`config.mk`:
```
export PLATFORM = asap7
export DESIGN_NAME = hazard_redirect_ctrl_flat
export DESIGN_NICKNAME = d
export VERILOG_FILES = /design/src/rtl/pipe_pkg.sv /design/src/rtl/hazard_redirect_ctrl_if.sv /design/src/rtl/hazard_redirect_ctrl_branch_resolve.sv /design/src/rtl/hazard_redirect_ctrl.sv /design/src/flat_wrapper.sv
export SDC_FILE = /design/constraint.sdc
export NUM_CORES = 1
export LEC_CHECK = 0
export ABC_CLOCK_PERIOD_IN_PS = 330
export BUFFER_PORTS_ARGS = -buffer_cell BUFx2_ASAP7_75t_R
export CAP_MARGIN = 20
export CORE_MARGIN = 1.2
export CORE_UTILIZATION = 34
export CORNER = BC
export CTS_CLUSTER_DIAMETER = 40
export CTS_CLUSTER_SIZE = 12
export DETAILED_ROUTE_END_ITERATION = 12
export GPL_TIMING_DRIVEN = 1
export HOLD_SLACK_MARGIN = 6.0
export SLEW_MARGIN = 20
export SYNTH_ARGS = -nofsm -noshare
export SYNTH_HDL_FRONTEND = slang
export SYNTH_SLANG_ARGS = --single-unit
```
`constraint.sdc`:
```
# times in ps, capacitances in fF
create_clock -name CLOCK -period 330 [get_ports CLOCK]
set_input_delay 66 -clock CLOCK [delete_from_list [all_inputs] [get_ports CLOCK]]
set_output_delay 66 -clock CLOCK [all_outputs]
set_load 5 [all_outputs]
```
`src/rtl/pipe_pkg.sv`:
```
// Shared pipeline definitions: Mem2Reg select codes, hazard FSM states, widths.
// Latency: none (types and constants only).
// Backpressure: not applicable.
package pipe_pkg;

  localparam int REG_ADDR_W = 5;
  localparam int DATA_W     = 32;

  localparam logic [1:0] MEM2REG_ALU = 2'b00;
  localparam logic [1:0] MEM2REG_MEM = 2'b01;
  localparam logic [1:0] MEM2REG_PC  = 2'b10;

  typedef enum logic {
    HZ_RUN,
    HZ_STALL
  } hz_state_t;

endpackage

```
`src/rtl/hazard_redirect_ctrl_if.sv`:
```
// Bundle between the pipeline datapath and the hazard/redirect controller.
// Latency: none (wires only).
// Backpressure: none; the controller answers through the enable/flush outputs.
//   master : pipeline side, drives the EX/ID fields and reads the controls
//   slave  : controller side, reads the EX/ID fields and drives the controls
interface hazard_redirect_ctrl_if;
  import pipe_pkg::*;

  logic                  EXBeq_In;
  logic                  EXBne_In;
  logic [DATA_W-1:0]     EXRegData1_In;
  logic [DATA_W-1:0]     EXRegData2_In;
  logic [DATA_W-1:0]     EXPCAddr_In;
  logic [15:0]           EXImm_In;
  logic                  EXRegWriteEN_In;
  logic [1:0]            EXMem2RegSEL_In;
  logic [REG_ADDR_W-1:0] EXRTAddr_In;
  logic [REG_ADDR_W-1:0] IDRSAddr_In;
  logic [REG_ADDR_W-1:0] IDRTAddr_In;
  logic                  IDUsesRT_In;

  logic                  PCWriteEN_Out;
  logic                  IFIDWriteEN_Out;
  logic                  IFIDFlush_Out;
  logic                  IDEXFlush_Out;
  logic                  PCRedirectEN_Out;
  logic [DATA_W-1:0]     PCRedirectAddr_Out;
  logic [31:0]           StallCount_Out;
  logic [31:0]           FlushCount_Out;

  modport master (
    output EXBeq_In, EXBne_In, EXRegData1_In, EXRegData2_In, EXPCAddr_In,
           EXImm_In, EXRegWriteEN_In, EXMem2RegSEL_In, EXRTAddr_In,
           IDRSAddr_In, IDRTAddr_In, IDUsesRT_In,
    input  PCWriteEN_Out, IFIDWriteEN_Out, IFIDFlush_Out, IDEXFlush_Out,
           PCRedirectEN_Out, PCRedirectAddr_Out, StallCount_Out, FlushCount_Out
  );

  modport slave (
    input  EXBeq_In, EXBne_In, EXRegData1_In, EXRegData2_In, EXPCAddr_In,
           EXImm_In, EXRegWriteEN_In, EXMem2RegSEL_In, EXRTAddr_In,
           IDRSAddr_In, IDRTAddr_In, IDUsesRT_In,
    output PCWriteEN_Out, IFIDWriteEN_Out, IFIDFlush_Out, IDEXFlush_Out,
           PCRedirectEN_Out, PCRedirectAddr_Out, StallCount_Out, FlushCount_Out
  );

endinterface

```
`src/rtl/hazard_redirect_ctrl_branch_resolve.sv`:
```
// Module branch_resolve: beq/bne outcome and branch target from EX operands.
// Latency: purely combinational.
// Backpressure: none.
//   in : beq, bne, d1, d2, pc4 (PC+4), imm (raw 16-bit immediate)
//   out: taken, target = pc4 + sign_extend(imm) << 2, wrapping mod 2^32
module branch_resolve
  import pipe_pkg::*;
(
  input  logic              beq,
  input  logic              bne,
  input  logic [DATA_W-1:0] d1,
  input  logic [DATA_W-1:0] d2,
  input  logic [DATA_W-1:0] pc4,
  input  logic [15:0]       imm,
  output logic              taken,
  output logic [DATA_W-1:0] target
);

  logic              eq;
  logic [DATA_W-1:0] offset;

  assign eq     = (d1 == d2);
  // beq and bne both set is not legal, but simply OR-ing the terms is harmless.
  assign taken  = (beq & eq) | (bne & ~eq);
  assign offset = {{14{imm[15]}}, imm, 2'b00};
  assign target = pc4 + offset;

endmodule

```
`src/rtl/hazard_redirect_ctrl.sv`:
```
// Branch redirect and load-use stall control for the 5-stage pipeline.
// Latency: controls are combinational from state+inputs; redirect lands at next edge.
// Backpressure: load-use freezes PC and IF/ID for STALL_CYCLES cycles (bubbles in ID/EX).
//   ports: CLOCK, RESET (async, active-high), hz (hazard_redirect_ctrl_if.slave)
//   macro: HAZARD_STATS_EN adds saturating stall/flush statistics counters;
//          without it StallCount_Out/FlushCount_Out are tied to 0.
module hazard_redirect_ctrl
  import pipe_pkg::*;
#(
  parameter int STALL_CYCLES = 1  // legal range 1..7
)(
  input  logic                 CLOCK,
  input  logic                 RESET,
  hazard_redirect_ctrl_if.slave hz
);

  localparam logic [2:0] CNT_INIT = 3'(STALL_CYCLES - 1);

  hz_state_t         state_q, state_d;
  logic [2:0]        cnt_q, cnt_d;

  logic              taken;
  logic [DATA_W-1:0] target;
  logic              load_use;

  logic              pc_we;
  logic              ifid_we;
  logic              ifid_flush;
  logic              idex_flush;
  logic              redirect;

  branch_resolve u_branch_resolve (
    .beq    (hz.EXBeq_In),
    .bne    (hz.EXBne_In),
    .d1     (hz.EXRegData1_In),
    .d2     (hz.EXRegData2_In),
    .pc4    (hz.EXPCAddr_In),
    .imm    (hz.EXImm_In),
    .taken  (taken),
    .target (target)
  );

  // A load writing $0 never produces a usable value, so it can't cause a hazard.
  assign load_use = hz.EXRegWriteEN_In
                  & (hz.EXMem2RegSEL_In == MEM2REG_MEM)
                  & (hz.EXRTAddr_In != '0)
                  & ((hz.EXRTAddr_In == hz.IDRSAddr_In)
                     | (hz.IDUsesRT_In & (hz.EXRTAddr_In == hz.IDRTAddr_In)));

  always_ff @(posedge CLOCK or posedge RESET) begin
    if (RESET) begin
      state_q <= HZ_RUN;
      cnt_q   <= '0;
    end else begin
      state_q <= state_d;
      cnt_q   <= cnt_d;
    end
  end

  always_comb begin
    state_d    = state_q;
    cnt_d      = cnt_q;
    pc_we      = 1'b1;
    ifid_we    = 1'b1;
    ifid_flush = 1'b0;
    idex_flush = 1'b0;
    redirect   = 1'b0;

    case (state_q)
      HZ_RUN: begin
        // The ID instruction behind a taken branch is wrong-path, so a
        // simultaneous load-use match is irrelevant and the branch wins.
        if (taken) begin
          redirect   = 1'b1;
          ifid_flush = 1'b1;
          idex_flush = 1'b1;
        end else if (load_use) begin
          pc_we      = 1'b0;
          ifid_we    = 1'b0;
          idex_flush = 1'b1;
          if (STALL_CYCLES > 1) begin
            state_d = HZ_STALL;
            cnt_d   = CNT_INIT;
          end
        end
      end

      HZ_STALL: begin
        // EX holds a bubble here, so branch/load-use inputs are not looked at.
        pc_we      = 1'b0;
        ifid_we    = 1'b0;
        idex_flush = 1'b1;
        cnt_d      = cnt_q - 3'd1;
        if (cnt_q == 3'd1) begin
          state_d = HZ_RUN;
          cnt_d   = '0;
        end
      end

      default: begin
        state_d = HZ_RUN;
        cnt_d   = '0;
      end
    endcase

    // While held in reset the pipeline is frozen and flushed.
    if (RESET) begin
      pc_we      = 1'b0;
      ifid_we    = 1'b0;
      ifid_flush = 1'b1;
      idex_flush = 1'b1;
      redirect   = 1'b0;
    end
  end

  assign hz.PCWriteEN_Out      = pc_we;
  assign hz.IFIDWriteEN_Out    = ifid_we;
  assign hz.IFIDFlush_Out      = ifid_flush;
  assign hz.IDEXFlush_Out      = idex_flush;
  assign hz.PCRedirectEN_Out   = redirect;
  assign hz.PCRedirectAddr_Out = RESET ? '0 : target;

`ifdef HAZARD_STATS_EN
  logic [31:0] stall_cnt_q;
  logic [31:0] flush_cnt_q;

  // Reset holds both counters, so reset-time PC freezes are never counted.
  always_ff @(posedge CLOCK or posedge RESET) begin
    if (RESET) begin
      stall_cnt_q <= '0;
      flush_cnt_q <= '0;
    end else begin
      if (!pc_we && (stall_cnt_q != 32'hFFFF_FFFF)) begin
        stall_cnt_q <= stall_cnt_q + 32'd1;
      end
      if (redirect && (flush_cnt_q != 32'hFFFF_FFFF)) begin
        flush_cnt_q <= flush_cnt_q + 32'd1;
      end
    end
  end

  assign hz.StallCount_Out = stall_cnt_q;
  assign hz.FlushCount_Out = flush_cnt_q;
`else
  assign hz.StallCount_Out = '0;
  assign hz.FlushCount_Out = '0;
`endif

endmodule

```
`src/flat_wrapper.sv`:
```
// flat-port wrapper written by rule: the top's interface ports become plain ports
module hazard_redirect_ctrl_flat import pipe_pkg::*;
#(
  parameter int STALL_CYCLES = 1                     
)
  (CLOCK, RESET, hz_EXBeq_In, hz_EXBne_In, hz_EXRegData1_In, hz_EXRegData2_In, hz_EXPCAddr_In, hz_EXImm_In, hz_EXRegWriteEN_In, hz_EXMem2RegSEL_In, hz_EXRTAddr_In, hz_IDRSAddr_In, hz_IDRTAddr_In, hz_IDUsesRT_In, hz_PCWriteEN_Out, hz_IFIDWriteEN_Out, hz_IFIDFlush_Out, hz_IDEXFlush_Out, hz_PCRedirectEN_Out, hz_PCRedirectAddr_Out, hz_StallCount_Out, hz_FlushCount_Out);
  hazard_redirect_ctrl_if hz_i ();
  input  logic CLOCK;
  input  logic RESET;
  input wire logic [$bits(hz_i.EXBeq_In)-1:0] hz_EXBeq_In;
  input wire logic [$bits(hz_i.EXBne_In)-1:0] hz_EXBne_In;
  input wire logic [$bits(hz_i.EXRegData1_In)-1:0] hz_EXRegData1_In;
  input wire logic [$bits(hz_i.EXRegData2_In)-1:0] hz_EXRegData2_In;
  input wire logic [$bits(hz_i.EXPCAddr_In)-1:0] hz_EXPCAddr_In;
  input wire logic [$bits(hz_i.EXImm_In)-1:0] hz_EXImm_In;
  input wire logic [$bits(hz_i.EXRegWriteEN_In)-1:0] hz_EXRegWriteEN_In;
  input wire logic [$bits(hz_i.EXMem2RegSEL_In)-1:0] hz_EXMem2RegSEL_In;
  input wire logic [$bits(hz_i.EXRTAddr_In)-1:0] hz_EXRTAddr_In;
  input wire logic [$bits(hz_i.IDRSAddr_In)-1:0] hz_IDRSAddr_In;
  input wire logic [$bits(hz_i.IDRTAddr_In)-1:0] hz_IDRTAddr_In;
  input wire logic [$bits(hz_i.IDUsesRT_In)-1:0] hz_IDUsesRT_In;
  output wire logic [$bits(hz_i.PCWriteEN_Out)-1:0] hz_PCWriteEN_Out;
  output wire logic [$bits(hz_i.IFIDWriteEN_Out)-1:0] hz_IFIDWriteEN_Out;
  output wire logic [$bits(hz_i.IFIDFlush_Out)-1:0] hz_IFIDFlush_Out;
  output wire logic [$bits(hz_i.IDEXFlush_Out)-1:0] hz_IDEXFlush_Out;
  output wire logic [$bits(hz_i.PCRedirectEN_Out)-1:0] hz_PCRedirectEN_Out;
  output wire logic [$bits(hz_i.PCRedirectAddr_Out)-1:0] hz_PCRedirectAddr_Out;
  output wire logic [$bits(hz_i.StallCount_Out)-1:0] hz_StallCount_Out;
  output wire logic [$bits(hz_i.FlushCount_Out)-1:0] hz_FlushCount_Out;
  assign hz_i.EXBeq_In = hz_EXBeq_In;
  assign hz_i.EXBne_In = hz_EXBne_In;
  assign hz_i.EXRegData1_In = hz_EXRegData1_In;
  assign hz_i.EXRegData2_In = hz_EXRegData2_In;
  assign hz_i.EXPCAddr_In = hz_EXPCAddr_In;
  assign hz_i.EXImm_In = hz_EXImm_In;
  assign hz_i.EXRegWriteEN_In = hz_EXRegWriteEN_In;
  assign hz_i.EXMem2RegSEL_In = hz_EXMem2RegSEL_In;
  assign hz_i.EXRTAddr_In = hz_EXRTAddr_In;
  assign hz_i.IDRSAddr_In = hz_IDRSAddr_In;
  assign hz_i.IDRTAddr_In = hz_IDRTAddr_In;
  assign hz_i.IDUsesRT_In = hz_IDUsesRT_In;
  assign hz_PCWriteEN_Out = hz_i.PCWriteEN_Out;
  assign hz_IFIDWriteEN_Out = hz_i.IFIDWriteEN_Out;
  assign hz_IFIDFlush_Out = hz_i.IFIDFlush_Out;
  assign hz_IDEXFlush_Out = hz_i.IDEXFlush_Out;
  assign hz_PCRedirectEN_Out = hz_i.PCRedirectEN_Out;
  assign hz_PCRedirectAddr_Out = hz_i.PCRedirectAddr_Out;
  assign hz_StallCount_Out = hz_i.StallCount_Out;
  assign hz_FlushCount_Out = hz_i.FlushCount_Out;
  hazard_redirect_ctrl #(.STALL_CYCLES(STALL_CYCLES)) u_core (.CLOCK(CLOCK), .RESET(RESET), .hz(hz_i));
endmodule
```
==> reports/results.ini, run 1 <==
[placement]
place_area_um2=69.0
place.gp.congestion=0.569
numPortBuffers=171
pre_cts_ws_ps=-35.5
dp_hpwl_um=1320
dp.cells=769

[routing]
drc=0
routed_wl_um=1480
vias_per_cell=6.35
firstDrtPassIters=3
num_vias=4936
wire_per_inst_um=1.91
wl_m4_um=150
final_antenna_net_count=0
drt_iter0_markers=103
wl_m3_um=644
m2_length_um=567

[power_and_ir_drop]
powerDensity_nw_per_um2=6080
p_leak_nw=50.0
ir_drop_mv=0.983

[clock_network]
htree_levels=1
cts-root-buf=BUFx4
cts_buffers=3
clockBufferDepth=2
cts_sinks=4
cts_tree=built
holdBufCountCts=0
clk_pin_slew_ps=7
clk_latency_ps=33

[synthesis]
ys_seq_area_share_pct=2.83
synth.cell_area_um2=53.5
synth.avg_cell_area_um2=0.111
yosys.cell_types.count=40
synthFlopType=DFFASRHQNx1
yosysWarnings=1
ys_ff_latch=4
ys_async_sr_fraction_pct=100
synthCells=483

[die]
fp.dieH_um=14.9
rows=45
start_util_pct=35.3
fp.dieW_um=14.9
fp.coreArea_um2=152
die_area_um2=223
ioPinCount=236

[sta]
slew-limit-headroom_pct=75.1
rsz0062_at_grt=true
finalSetupViolations=10
finalWorstSetupSlack_ps=-13.8
tns_ps=-51.5
finClkSkew_ps=0.400
period_minus_slack_ps=344
hold_viol=0
slew_violations=0
worst_pin_slew_ps=79.8
holdWs_ps=49.8
finalCritPeriodShare_pct=104
maxClockFrequency_mhz=2910

[outcome]
status=finished with violations
violations=negative setup slack

[hold_path]
hp-start=u_core.state_q$_DFF_PP0_
hold_end=u_core.state_q$_DFF_PP0_
whs_path_depth=1
min-delay-path-class=reg -> reg

[final_layout]
multiInputGateArea_um2=45.2
n_fill_cell=836
antenna_cells=0
layout-drive-gt1-share_pct=63.3
regArea_um2=1.52
instances_no_fill=777
design_area_um2=72.0
nets=825
syn_to_final_growth_pct=34.6

[worst_setup_path]
crit_required_ps=264
timing.rr.start=u_core.state_q$_DFF_PP0_
critical_path_arrival_ps=278
startpoint_type=input port
ff2ff_path_depth=3
r2r-end=u_core.cnt_q[2]$_DFFE_PP0P_
r2r_slack_ps=203
worstPathCellList=BUFx12f -> NAND2x2 -> FAx1 -> MAJx2 -> MAJx2 -> AO21x2 -> AO221x2 -> AO221x1 -> XNOR2x2 -> AND2x4 -> BUFx6f
cpPeakStageDelay_ps=29
crit_path_end_kind=output pin
crit_fanout=4
cpMaxStageDelayCell=AO221x2
cpMostUsedCell=MAJx2
worstSetupPathType=in -> out

[global_routing]
groute.usage.overall_pct=7.65
grt_pass1_vias=4840
grt-ovfl-total=0
grt_pass1_wl_um=2280
grt_max_degree=23

[run]
maxCapViolCount=0

[state kept, by name (all words and copies together) (netlist names)]
name	count
u_core.cnt_q	3
u_core.state_q	1
[worst max-delay path by stage]
| stage | depth (start not counted) | end | from | slack (ps) |
|---|---|---|---|---|
| floorplan | 9 | hz_PCRedirectAddr_Out[20] | hz_EXImm_In[0] | 3 |
| global placement | 11 | hz_PCRedirectAddr_Out[20] | hz_EXImm_In[0] | -35 |
| detailed placement | 11 | hz_PCRedirectAddr_Out[20] | hz_EXImm_In[0] | -35 |
| CTS | 11 | hz_PCRedirectAddr_Out[20] | hz_EXPCAddr_In[2] | -16 |
| global route | 11 | hz_PCRedirectAddr_Out[20] | hz_EXPCAddr_In[2] | -20 |
| finish | 11 | hz_PCRedirectAddr_Out[20] | hz_EXPCAddr_In[2] | -14 |
[layer usage]
metal  vias up  part of all wire [%]  global-route usage [%]
M4         113                    10                    2.15
M6           0                     0                       0
M5           0                   8.1                    3.97
M3         389                    43                    14.3
M2        2482                    38                    17.0
M1        1952                     -                       -
M7           -                     0                       0
[critical path: cells and delay by family]
family                   cells  cell delay, ps
AO/OA/AOI/OAI                3              79
adder cells (fa/ha/maj)      3              61
buffers and inverters        2              23
XOR/XNOR                     1              24
AND/OR/NAND/NOR              2              22
[timing repair]
| item | CTS | global route |
|---|---|---|
| resized for setup | 51 | 39 |
| endpoints found under the setup margin | 19 | 19 |
| setup buffers | 1 | 4 |
| pin swaps | 23 | 26 |
[logic make-up (layout without fill, tap and decap cells)]
| logic type | Yosys count | count (layout) | share of synthesized area [%] |
|---|---|---|---|
| xor gates and xnor gates | 108 | 108 | 32.4 |
| DFF | 4 | 4 | 2.83 |
| buffers and inverters | 106 | 244 | 13.3 |
| AOI/OAI and AO/OA | 83 | 83 | 19.1 |
| other | 2 | 68 | 0.163 |
| and+or+nand+nor | 169 | 169 | 29.4 |
| adders and majority gates | 11 | 11 | 2.83 |
[layout by cell type (no fill, tap or decap), types with 11 or more instances in the layout]
master,Yosys,routed
OR2x2,16,16
NAND2x1,12,11
BUFx3,1,54
AND4x1,15,15
OR3x1,13,13
AND2x2,57,53
TIELOx1,1,64
AO21x1,31,29
BUFx6f,0,19
XOR2x2,59,59
BUFx2,80,140
INVx1,23,21
XNOR2x2,47,47
OR4x1,20,20
AND3x1,14,14
[cells in the mapped netlist, types with 12 or more instances]
library cell / instances / area [um2]
AND2x2: 57 / 4.99
OR4x1: 20 / 2.04
AO21x1: 31 / 2.71
OR2x2: 16 / 1.40
INVx1: 23 / 1.01
BUFx2: 80 / 5.83
XOR2x2: 59 / 9.46
OR3x1: 13 / 1.14
XNOR2x2: 47 / 7.54
AND3x1: 14 / 1.22
AND4x1: 15 / 1.53
NAND2x1: 12 / 1.05
[where the power goes]
group	total [W]	switching, W	leakage [nW]	internal [W]
clock	0.0000285	0.00000698	0.228	0.0000215
combinational	0.000400	0.000184	49.4	0.000215
sequential	0.00000990	0	0.397	0.00000990
[per-stage QoR]
step	utilization [%]	power (W)
2_1_floorplan	-	0.000297
3_3_place_gp	45.6	0.000383
3_5_place_dp	45.6	0.000385
4_1_cts	46.7	0.000429
5_1_grt	47.5	0.000453
6_report	47.5	0.000438
[area by class of cell]
type / count / area share [%]
Clock buffer: 3 / 0.425
Inverter: 24 / 1.60
Multi-Input combinational cell: 371 / 62.7
Sequential cell: 4 / 2.10
Tap cell: 90 / 3.64
Tie cell: 68 / 4.13
Timing Repair Buffer: 217 / 25.4
Note: power is estimated with default switching activity, not from simulation.
==> run 2: changes to the inputs <==
CORE_MARGIN = 0.75   (was 1.2)
==> run 2 against run 1 <==
  * The run still ends with negative setup slack unresolved
  * Global-route usage grew 0.62 points
  * Count of clock-buffer cells in the layout stayed put
  * Sequential power about the same
  * Sequential cell count is the same
  * Worst hold slack worse by 0.082 ps
  * Clock skew increased by 0.13 ps
  * Routed wire length shrank 5.8%
  * Register-to-register slack worse by 2 ps
  * Critical endpoint unchanged
==> reports/results.ini, run 2 (synthesis results as in run 1) <==
[final_layout]
syn_to_final_growth_pct=35.8  ; was 34.6%
layout_commonest_cell=BUFx2  ; unchanged
largest_register=u_core.cnt_q  ; unchanged
antenna_cells=0  ; unchanged
layout_common_cells=BUFx2 (144), TIELOx1 (64), BUFx3 (60)  ; was BUFx2 (140), TIELOx1 (64), XOR2x2 (59)
nets=833  ; was 825
fin_util_pct=46.7  ; was 47.5%
largest_reg_flops=3  ; unchanged
largestRegisters=u_core.cnt_q: 3 flops, u_core.state_q: 1 flops  ; unchanged
layout-drive-gt1-share_pct=63.6  ; was 63.3%

[sta]
finalWorstSetupSlack_ps=-11.1  ; was -13.8 ps
period_minus_slack_ps=341  ; was 344 ps
finClkSkew_ps=0.532  ; was 0.400 ps
finalSetupViolations=15  ; was 10
hold_viol=0  ; unchanged
worst_pin_slew_ps=47.4  ; was 79.8 ps
maxClockFrequency_mhz=2930  ; was 2910 MHz
rsz0062_at_grt=true  ; unchanged
slew-limit-headroom_pct=85.2  ; was 75.1%
slew_violations=0  ; unchanged
finalCritPeriodShare_pct=103  ; was 104%

[routing]
firstDrtPassIters=4  ; was 3
m2_length_um=488  ; was 567 um
wl_m4_um=171  ; was 150 um
final_antenna_net_count=0  ; unchanged
routed_wl_um=1400  ; was 1480 um
drt_iter0_markers=47  ; was 103
drc=0  ; unchanged
wl_m3_um=643  ; was 644 um
num_vias=4916  ; was 4,936
vias_per_cell=6.25  ; was 6.35
wire_per_inst_um=1.77  ; was 1.91 um

[worst_setup_path]
crit_required_ps=264  ; about the same
worstSetupPathType=in -> out  ; unchanged
cpPeakStageDelay_ps=29  ; about the same
path_delay_family=compound AO/OA/AOI/OAI gates  ; unchanged
r2r_slack_ps=201  ; was 203 ps
crit_fanout=3  ; was 4
crit_buf_inv=2  ; unchanged
cpMostUsedCell=MAJx2  ; unchanged
critical_path_arrival_ps=275  ; was 278 ps
startpoint_type=input port  ; unchanged
crit_path_end_kind=output pin  ; unchanged
worstPathCellList=BUFx12f -> NAND2x2 -> FAx1 -> MAJx2 -> MAJx2 -> AO21x1 -> AO221x2 -> AO221x1 -> XNOR2x2 -> AND2x4 -> BUFx6f  ; was BUFx12f -> NAND2x2 -> FAx1 -> MAJx2 -> MAJx2 -> AO21x2 -> AO221x2 -> AO221x1 -> XNOR2x2 -> AND2x4 -> BUFx6f
cpMaxStageDelayCell=AO221x2  ; unchanged

[die]
rows=46  ; was 45
fp.dieH_um=14.0  ; was 14.9 um
fp.coreArea_um2=156  ; was 152 um2
fp.dieW_um=14.0  ; was 14.9 um
start_util_pct=34.4  ; was 35.3%
ioPinCount=236  ; unchanged
die_area_um2=197  ; was 223 um2

[power_and_ir_drop]
p_leak_nw=50.3  ; was 50.0 nW
ir_drop_mv=1.02  ; was 0.983 mV
power_w=0.000445  ; was 0.000438 W
powerDensity_nw_per_um2=6120  ; was 6080 nW/um2

[global_routing]
groute.usage.overall_pct=8.28  ; was 7.65%
grt-ovfl-total=0  ; unchanged
grt_pass1_vias=5005  ; was 4,840
grt_pass1_wl_um=2170  ; was 2280 um
grt_max_degree=19  ; was 23

[outcome]
status=finished with violations  ; unchanged
violations=negative setup slack  ; unchanged

[clock_network]
htree_levels=1  ; unchanged
clk_latency_ps=33  ; about the same
cts-root-buf=BUFx4  ; unchanged
clk_pin_slew_ps=7  ; about the same
holdBufCountCts=0  ; unchanged
cts_buffers=3  ; unchanged
cts_sinks=4  ; unchanged
clockBufferDepth=2  ; unchanged
cts_tree=built  ; unchanged

[hold_path]
min-delay-path-class=reg -> reg  ; unchanged

[placement]
numPortBuffers=171  ; unchanged
dp_hpwl_um=1240  ; was 1320 um
place.gp.congestion=0.605  ; was 0.569

[run]
maxCapViolCount=0  ; unchanged

==> run 2: metal layers <==
layer  track usage [%]  part of all wire (%)
M2                17.4                    35
M3                17.3                    46
M4                2.50                    12
M5                2.95                   6.7
M6                   0                     0
M7                   0                     0
==> run 2: path summary, 6_finish.rpt <==
check                      cells past startpoint                startpoint                           to
min reg2reg                                    1  u_core.state_q$_DFF_PP0_     u_core.state_q$_DFF_PP0_
max in group asynchronous                      3                     RESET     u_core.state_q$_DFF_PP0_
min in group asynchronous                      3                     RESET  u_core.cnt_q[1]$_DFFE_PP0P_
max reg2reg                                    3  u_core.state_q$_DFF_PP0_  u_core.cnt_q[2]$_DFFE_PP0P_
min                                            1  u_core.state_q$_DFF_PP0_     u_core.state_q$_DFF_PP0_
max                                           11         hz_EXPCAddr_In[2]    hz_PCRedirectAddr_Out[20]
==> run 2: through the flow <==
stage                     cell area (um2)  hold WS (ps)  instances  TNS (ps)  setup slack (ps)
final                                72.7          49.7        787     -72.5             -11.1
after global placement               69.6          49.4        777      -333             -29.0
after global routing                 72.7          52.0        787      -189             -16.6
after CTS                            72.0          50.4        785     -81.7             -12.1
after floorplan                      56.4          47.1        549         0              2.61
after detailed placement             69.6          50.1        777      -346             -31.2
==> run 2: where the power goes <==
group,switching (W),internal [W],leakage [nW]
clock,0.00000707,0.0000215,0.228
sequential,0,0.00000990,0.397
combinational,0.000185,0.000221,49.7
total,0.000192,0.000253,50.3
==> run 2: final cells by class <==
cell class	count	area, um2
clock buffer	3	0.306
tie	68	2.97
fill	868	82.9
multi-input combinational	371	45.1
tap	92	2.68
inverter	24	1.14
timing repair buffer	225	18.9
sequential	4	1.52
==> run 2: what timing repair did <==
action                                  CTS  global route
endpoints found under the setup margin   21            21
resized for setup                        64            18
pin swaps                                35             8
setup buffers                             5             2
==> run 3: changes to the inputs <==
==> constraint.sdc (replaced) <==
# times in ps, capacitances in fF
create_clock -name CLOCK -period 330 [get_ports CLOCK]
set_input_delay 33 -clock CLOCK [delete_from_list [all_inputs] [get_ports CLOCK]]
set_output_delay 33 -clock CLOCK [all_outputs]
set_load 5 [all_outputs]
==> run 3 against run 2 <==
  * The run now ends clean
  * Largest cell class unchanged
  * Critical endpoint unchanged
  * Register-to-register slack hardly changed
  * Power is 12% lower
  * Cell count is 6.5% lower
  * Non-clock buffer count is 51 lower
  * Final area is 9.1% lower
  * Routed wire length is 3.3% lower
  * Sequential power hardly changed
  * Worst hold slack worse by 7.5 ps
  * Clock power hardly changed
==> reports/results.ini, run 3 (synthesis results as in run 1) <==
[outcome]
status=finished, final reports clean  ; was finished with violations

[final_layout]
largestRegisters=u_core.cnt_q: 3 flops, u_core.state_q: 1 flops  ; unchanged
layout-drive-gt1-share_pct=59.8  ; was 63.6%
syn_to_final_growth_pct=23.5  ; was 35.8%
antenna_cells=0  ; unchanged
layout_commonest_cell=BUFx2  ; unchanged
instances_no_fill=736  ; was 787
largest_reg_flops=3  ; unchanged
n_fill_cell=844  ; was 868
layout_common_cells=BUFx2 (171), TIELOx1 (64), XOR2x2 (59)  ; was BUFx2 (144), TIELOx1 (64), BUFx3 (60)
largest_register=u_core.cnt_q  ; unchanged
nets=782  ; was 833
fin_util_pct=42.5  ; was 46.7%

[sta]
maxClockFrequency_mhz=3290  ; was 2930 MHz
slew-limit-headroom_pct=70.5  ; was 85.2%
finClkSkew_ps=0.413  ; was 0.532 ps
worst_pin_slew_ps=94.5  ; was 47.4 ps
tns_ps=0  ; was -72.5 ps
hold_viol=0  ; unchanged
finalCritPeriodShare_pct=92.1  ; was 103%
finalWorstSetupSlack_ps=26.0  ; was -11.1 ps
rsz0062_at_grt=false  ; was true
finalSetupViolations=0  ; was 15
slew_violations=0  ; unchanged
period_minus_slack_ps=304  ; was 341 ps

[clock_network]
holdBufCountCts=0  ; unchanged
clk_pin_slew_ps=7  ; about the same
htree_levels=1  ; unchanged
cts-root-buf=BUFx4  ; unchanged
clockBufferDepth=2  ; unchanged
clk_latency_ps=33  ; about the same
cts_sinks=4  ; unchanged
cts_resized=0  ; was 64
cts_tree=built  ; unchanged
postCtsSetupRepairBufs=0  ; was 5
cts_buffers=3  ; unchanged

[routing]
wl_m4_um=157  ; was 171 um
drc=0  ; unchanged
vias_per_cell=6.45  ; was 6.25
routed_wl_um=1350  ; was 1400 um
m2_length_um=502  ; was 488 um
drt_iter0_markers=92  ; was 47
wl_m3_um=591  ; was 643 um
final_antenna_net_count=0  ; unchanged
wire_per_inst_um=1.83  ; was 1.77 um
num_vias=4747  ; was 4,916
firstDrtPassIters=3  ; was 4

[worst_setup_path]
startpoint_type=input port  ; unchanged
crit_path_end_kind=output pin  ; unchanged
crit_fanout=4  ; was 3
crit_required_ps=297  ; was 264 ps
r2r_slack_ps=202  ; was 201 ps
critical_path_arrival_ps=271  ; was 275 ps
cpPeakStageDelay_ps=33  ; was 29 ps
worstPathCellList=BUFx2 -> NAND2x1 -> FAx1 -> MAJx2 -> MAJx2 -> AO21x1 -> AO221x1 -> AO221x1 -> XNOR2x2 -> AND2x2 -> BUFx2  ; was BUFx12f -> NAND2x2 -> FAx1 -> MAJx2 -> MAJx2 -> AO21x1 -> AO221x2 -> AO221x1 -> XNOR2x2 -> AND2x4 -> BUFx6f
r2r-end=u_core.cnt_q[2]$_DFFE_PP0P_  ; unchanged
cpMaxStageDelayCell=AO221x1  ; was AO221x2
ff2ff_path_depth=3  ; unchanged
worstSetupPathType=in -> out  ; unchanged
timing.rr.start=u_core.state_q$_DFF_PP0_  ; unchanged

[die]
fp.dieH_um=14.0  ; unchanged
fp.coreArea_um2=156  ; unchanged
ioPinCount=236  ; unchanged
die_area_um2=197  ; unchanged
start_util_pct=34.4  ; unchanged
fp.dieW_um=14.0  ; unchanged
rows=46  ; unchanged

[power_and_ir_drop]
p_leak_nw=44.2  ; was 50.3 nW
powerDensity_nw_per_um2=5950  ; was 6120 nW/um2
ir_drop_mv=0.942  ; was 1.02 mV
power_w=0.000393  ; was 0.000445 W

[global_routing]
grt_max_degree=23  ; was 19
grt_pass1_vias=4696  ; was 5,005
grt_use_m2_pct=18.0  ; was 17.4%
groute.usage.overall_pct=8.01  ; was 8.28%
grt-ovfl-total=0  ; unchanged
grt_pass1_wl_um=2110  ; was 2170 um
grt_busiest_layer=M2  ; unchanged
grt_util_m3_pct=15.5  ; was 17.3%
m4_usage_pct=2.36  ; was 2.50%

[placement]
pre_cts_ws_ps=27.0  ; was -31.2 ps
numPortBuffers=171  ; unchanged
dp_hpwl_um=1190  ; was 1240 um
dp.cells=733  ; was 777
place.gp.congestion=0.580  ; was 0.605

[hold_path]
min-delay-path-class=in -> async  ; was reg -> reg

[run]
maxCapViolCount=0  ; unchanged

run 3: critical path, delay by kind of cell:
| family | cells | cell delay [ps] |
|---|---|---|
| AO/OA/AOI/OAI | 3 | 87 |
| adder cells (fa/ha/maj) | 3 | 66 |
| buffers and inverters | 2 | 33 |
| AND/OR/NAND/NOR | 2 | 26 |
| XOR/XNOR | 1 | 23 |
run 3: cell type report:
class                   instances  area, um2  share of cell area (%)
tie cells                      68       2.97                    4.50
well taps                      92       2.68                    4.06
clock buffers                   3      0.306                   0.463
inverters                      24       1.06                    1.61
multi-input cells             371       44.8                    67.8
flip-flops and latches          4       1.52                    2.29
repair buffers                174       12.7                    19.3
run 3: how the worst max path moves through the flow:
| stage | slack [ps] | cells after the start | to | startpoint |
|---|---|---|---|---|
| after floorplan | 69 | 9 | hz_PCRedirectAddr_Out[20] | hz_EXImm_In[0] |
| after global routing | 20 | 11 | hz_PCRedirectAddr_Out[20] | hz_EXPCAddr_In[3] |
| after global placement | 28 | 11 | hz_PCRedirectAddr_Out[20] | hz_EXImm_In[0] |
| final | 26 | 11 | hz_PCRedirectAddr_Out[20] | hz_EXImm_In[0] |
| after CTS | 26 | 11 | hz_PCRedirectAddr_Out[20] | hz_EXImm_In[0] |
| after detailed placement | 27 | 11 | hz_PCRedirectAddr_Out[20] | hz_EXImm_In[0] |
run 3: stage by stage:
step / area, um2 / hold slack (ps)
2_1_floorplan: 56.4 / 47.1
3_3_place_gp: 65.8 / 49.5
3_5_place_dp: 65.8 / 49.6
4_1_cts: 66.1 / 42.4
5_1_grt: 66.1 / 46.6
6_report: 66.1 / 42.2
run 3: power by group:
group	leakage (nW)	internal [W]	switching, W
combinational	43.6	0.000180	0.000175
sequential	0.397	0.00000990	0
clock	0.228	0.0000215	0.00000693
total	44.2	0.000211	0.000182
run 3: metal layers:
layer  share of wire [%]  vias to the layer above
M3                    44                      354
M6                     0                        0
M2                    37                     2410
M5                   7.3                        0
M4                    12                      117
M7                     0                        -
M1                     -                     1866
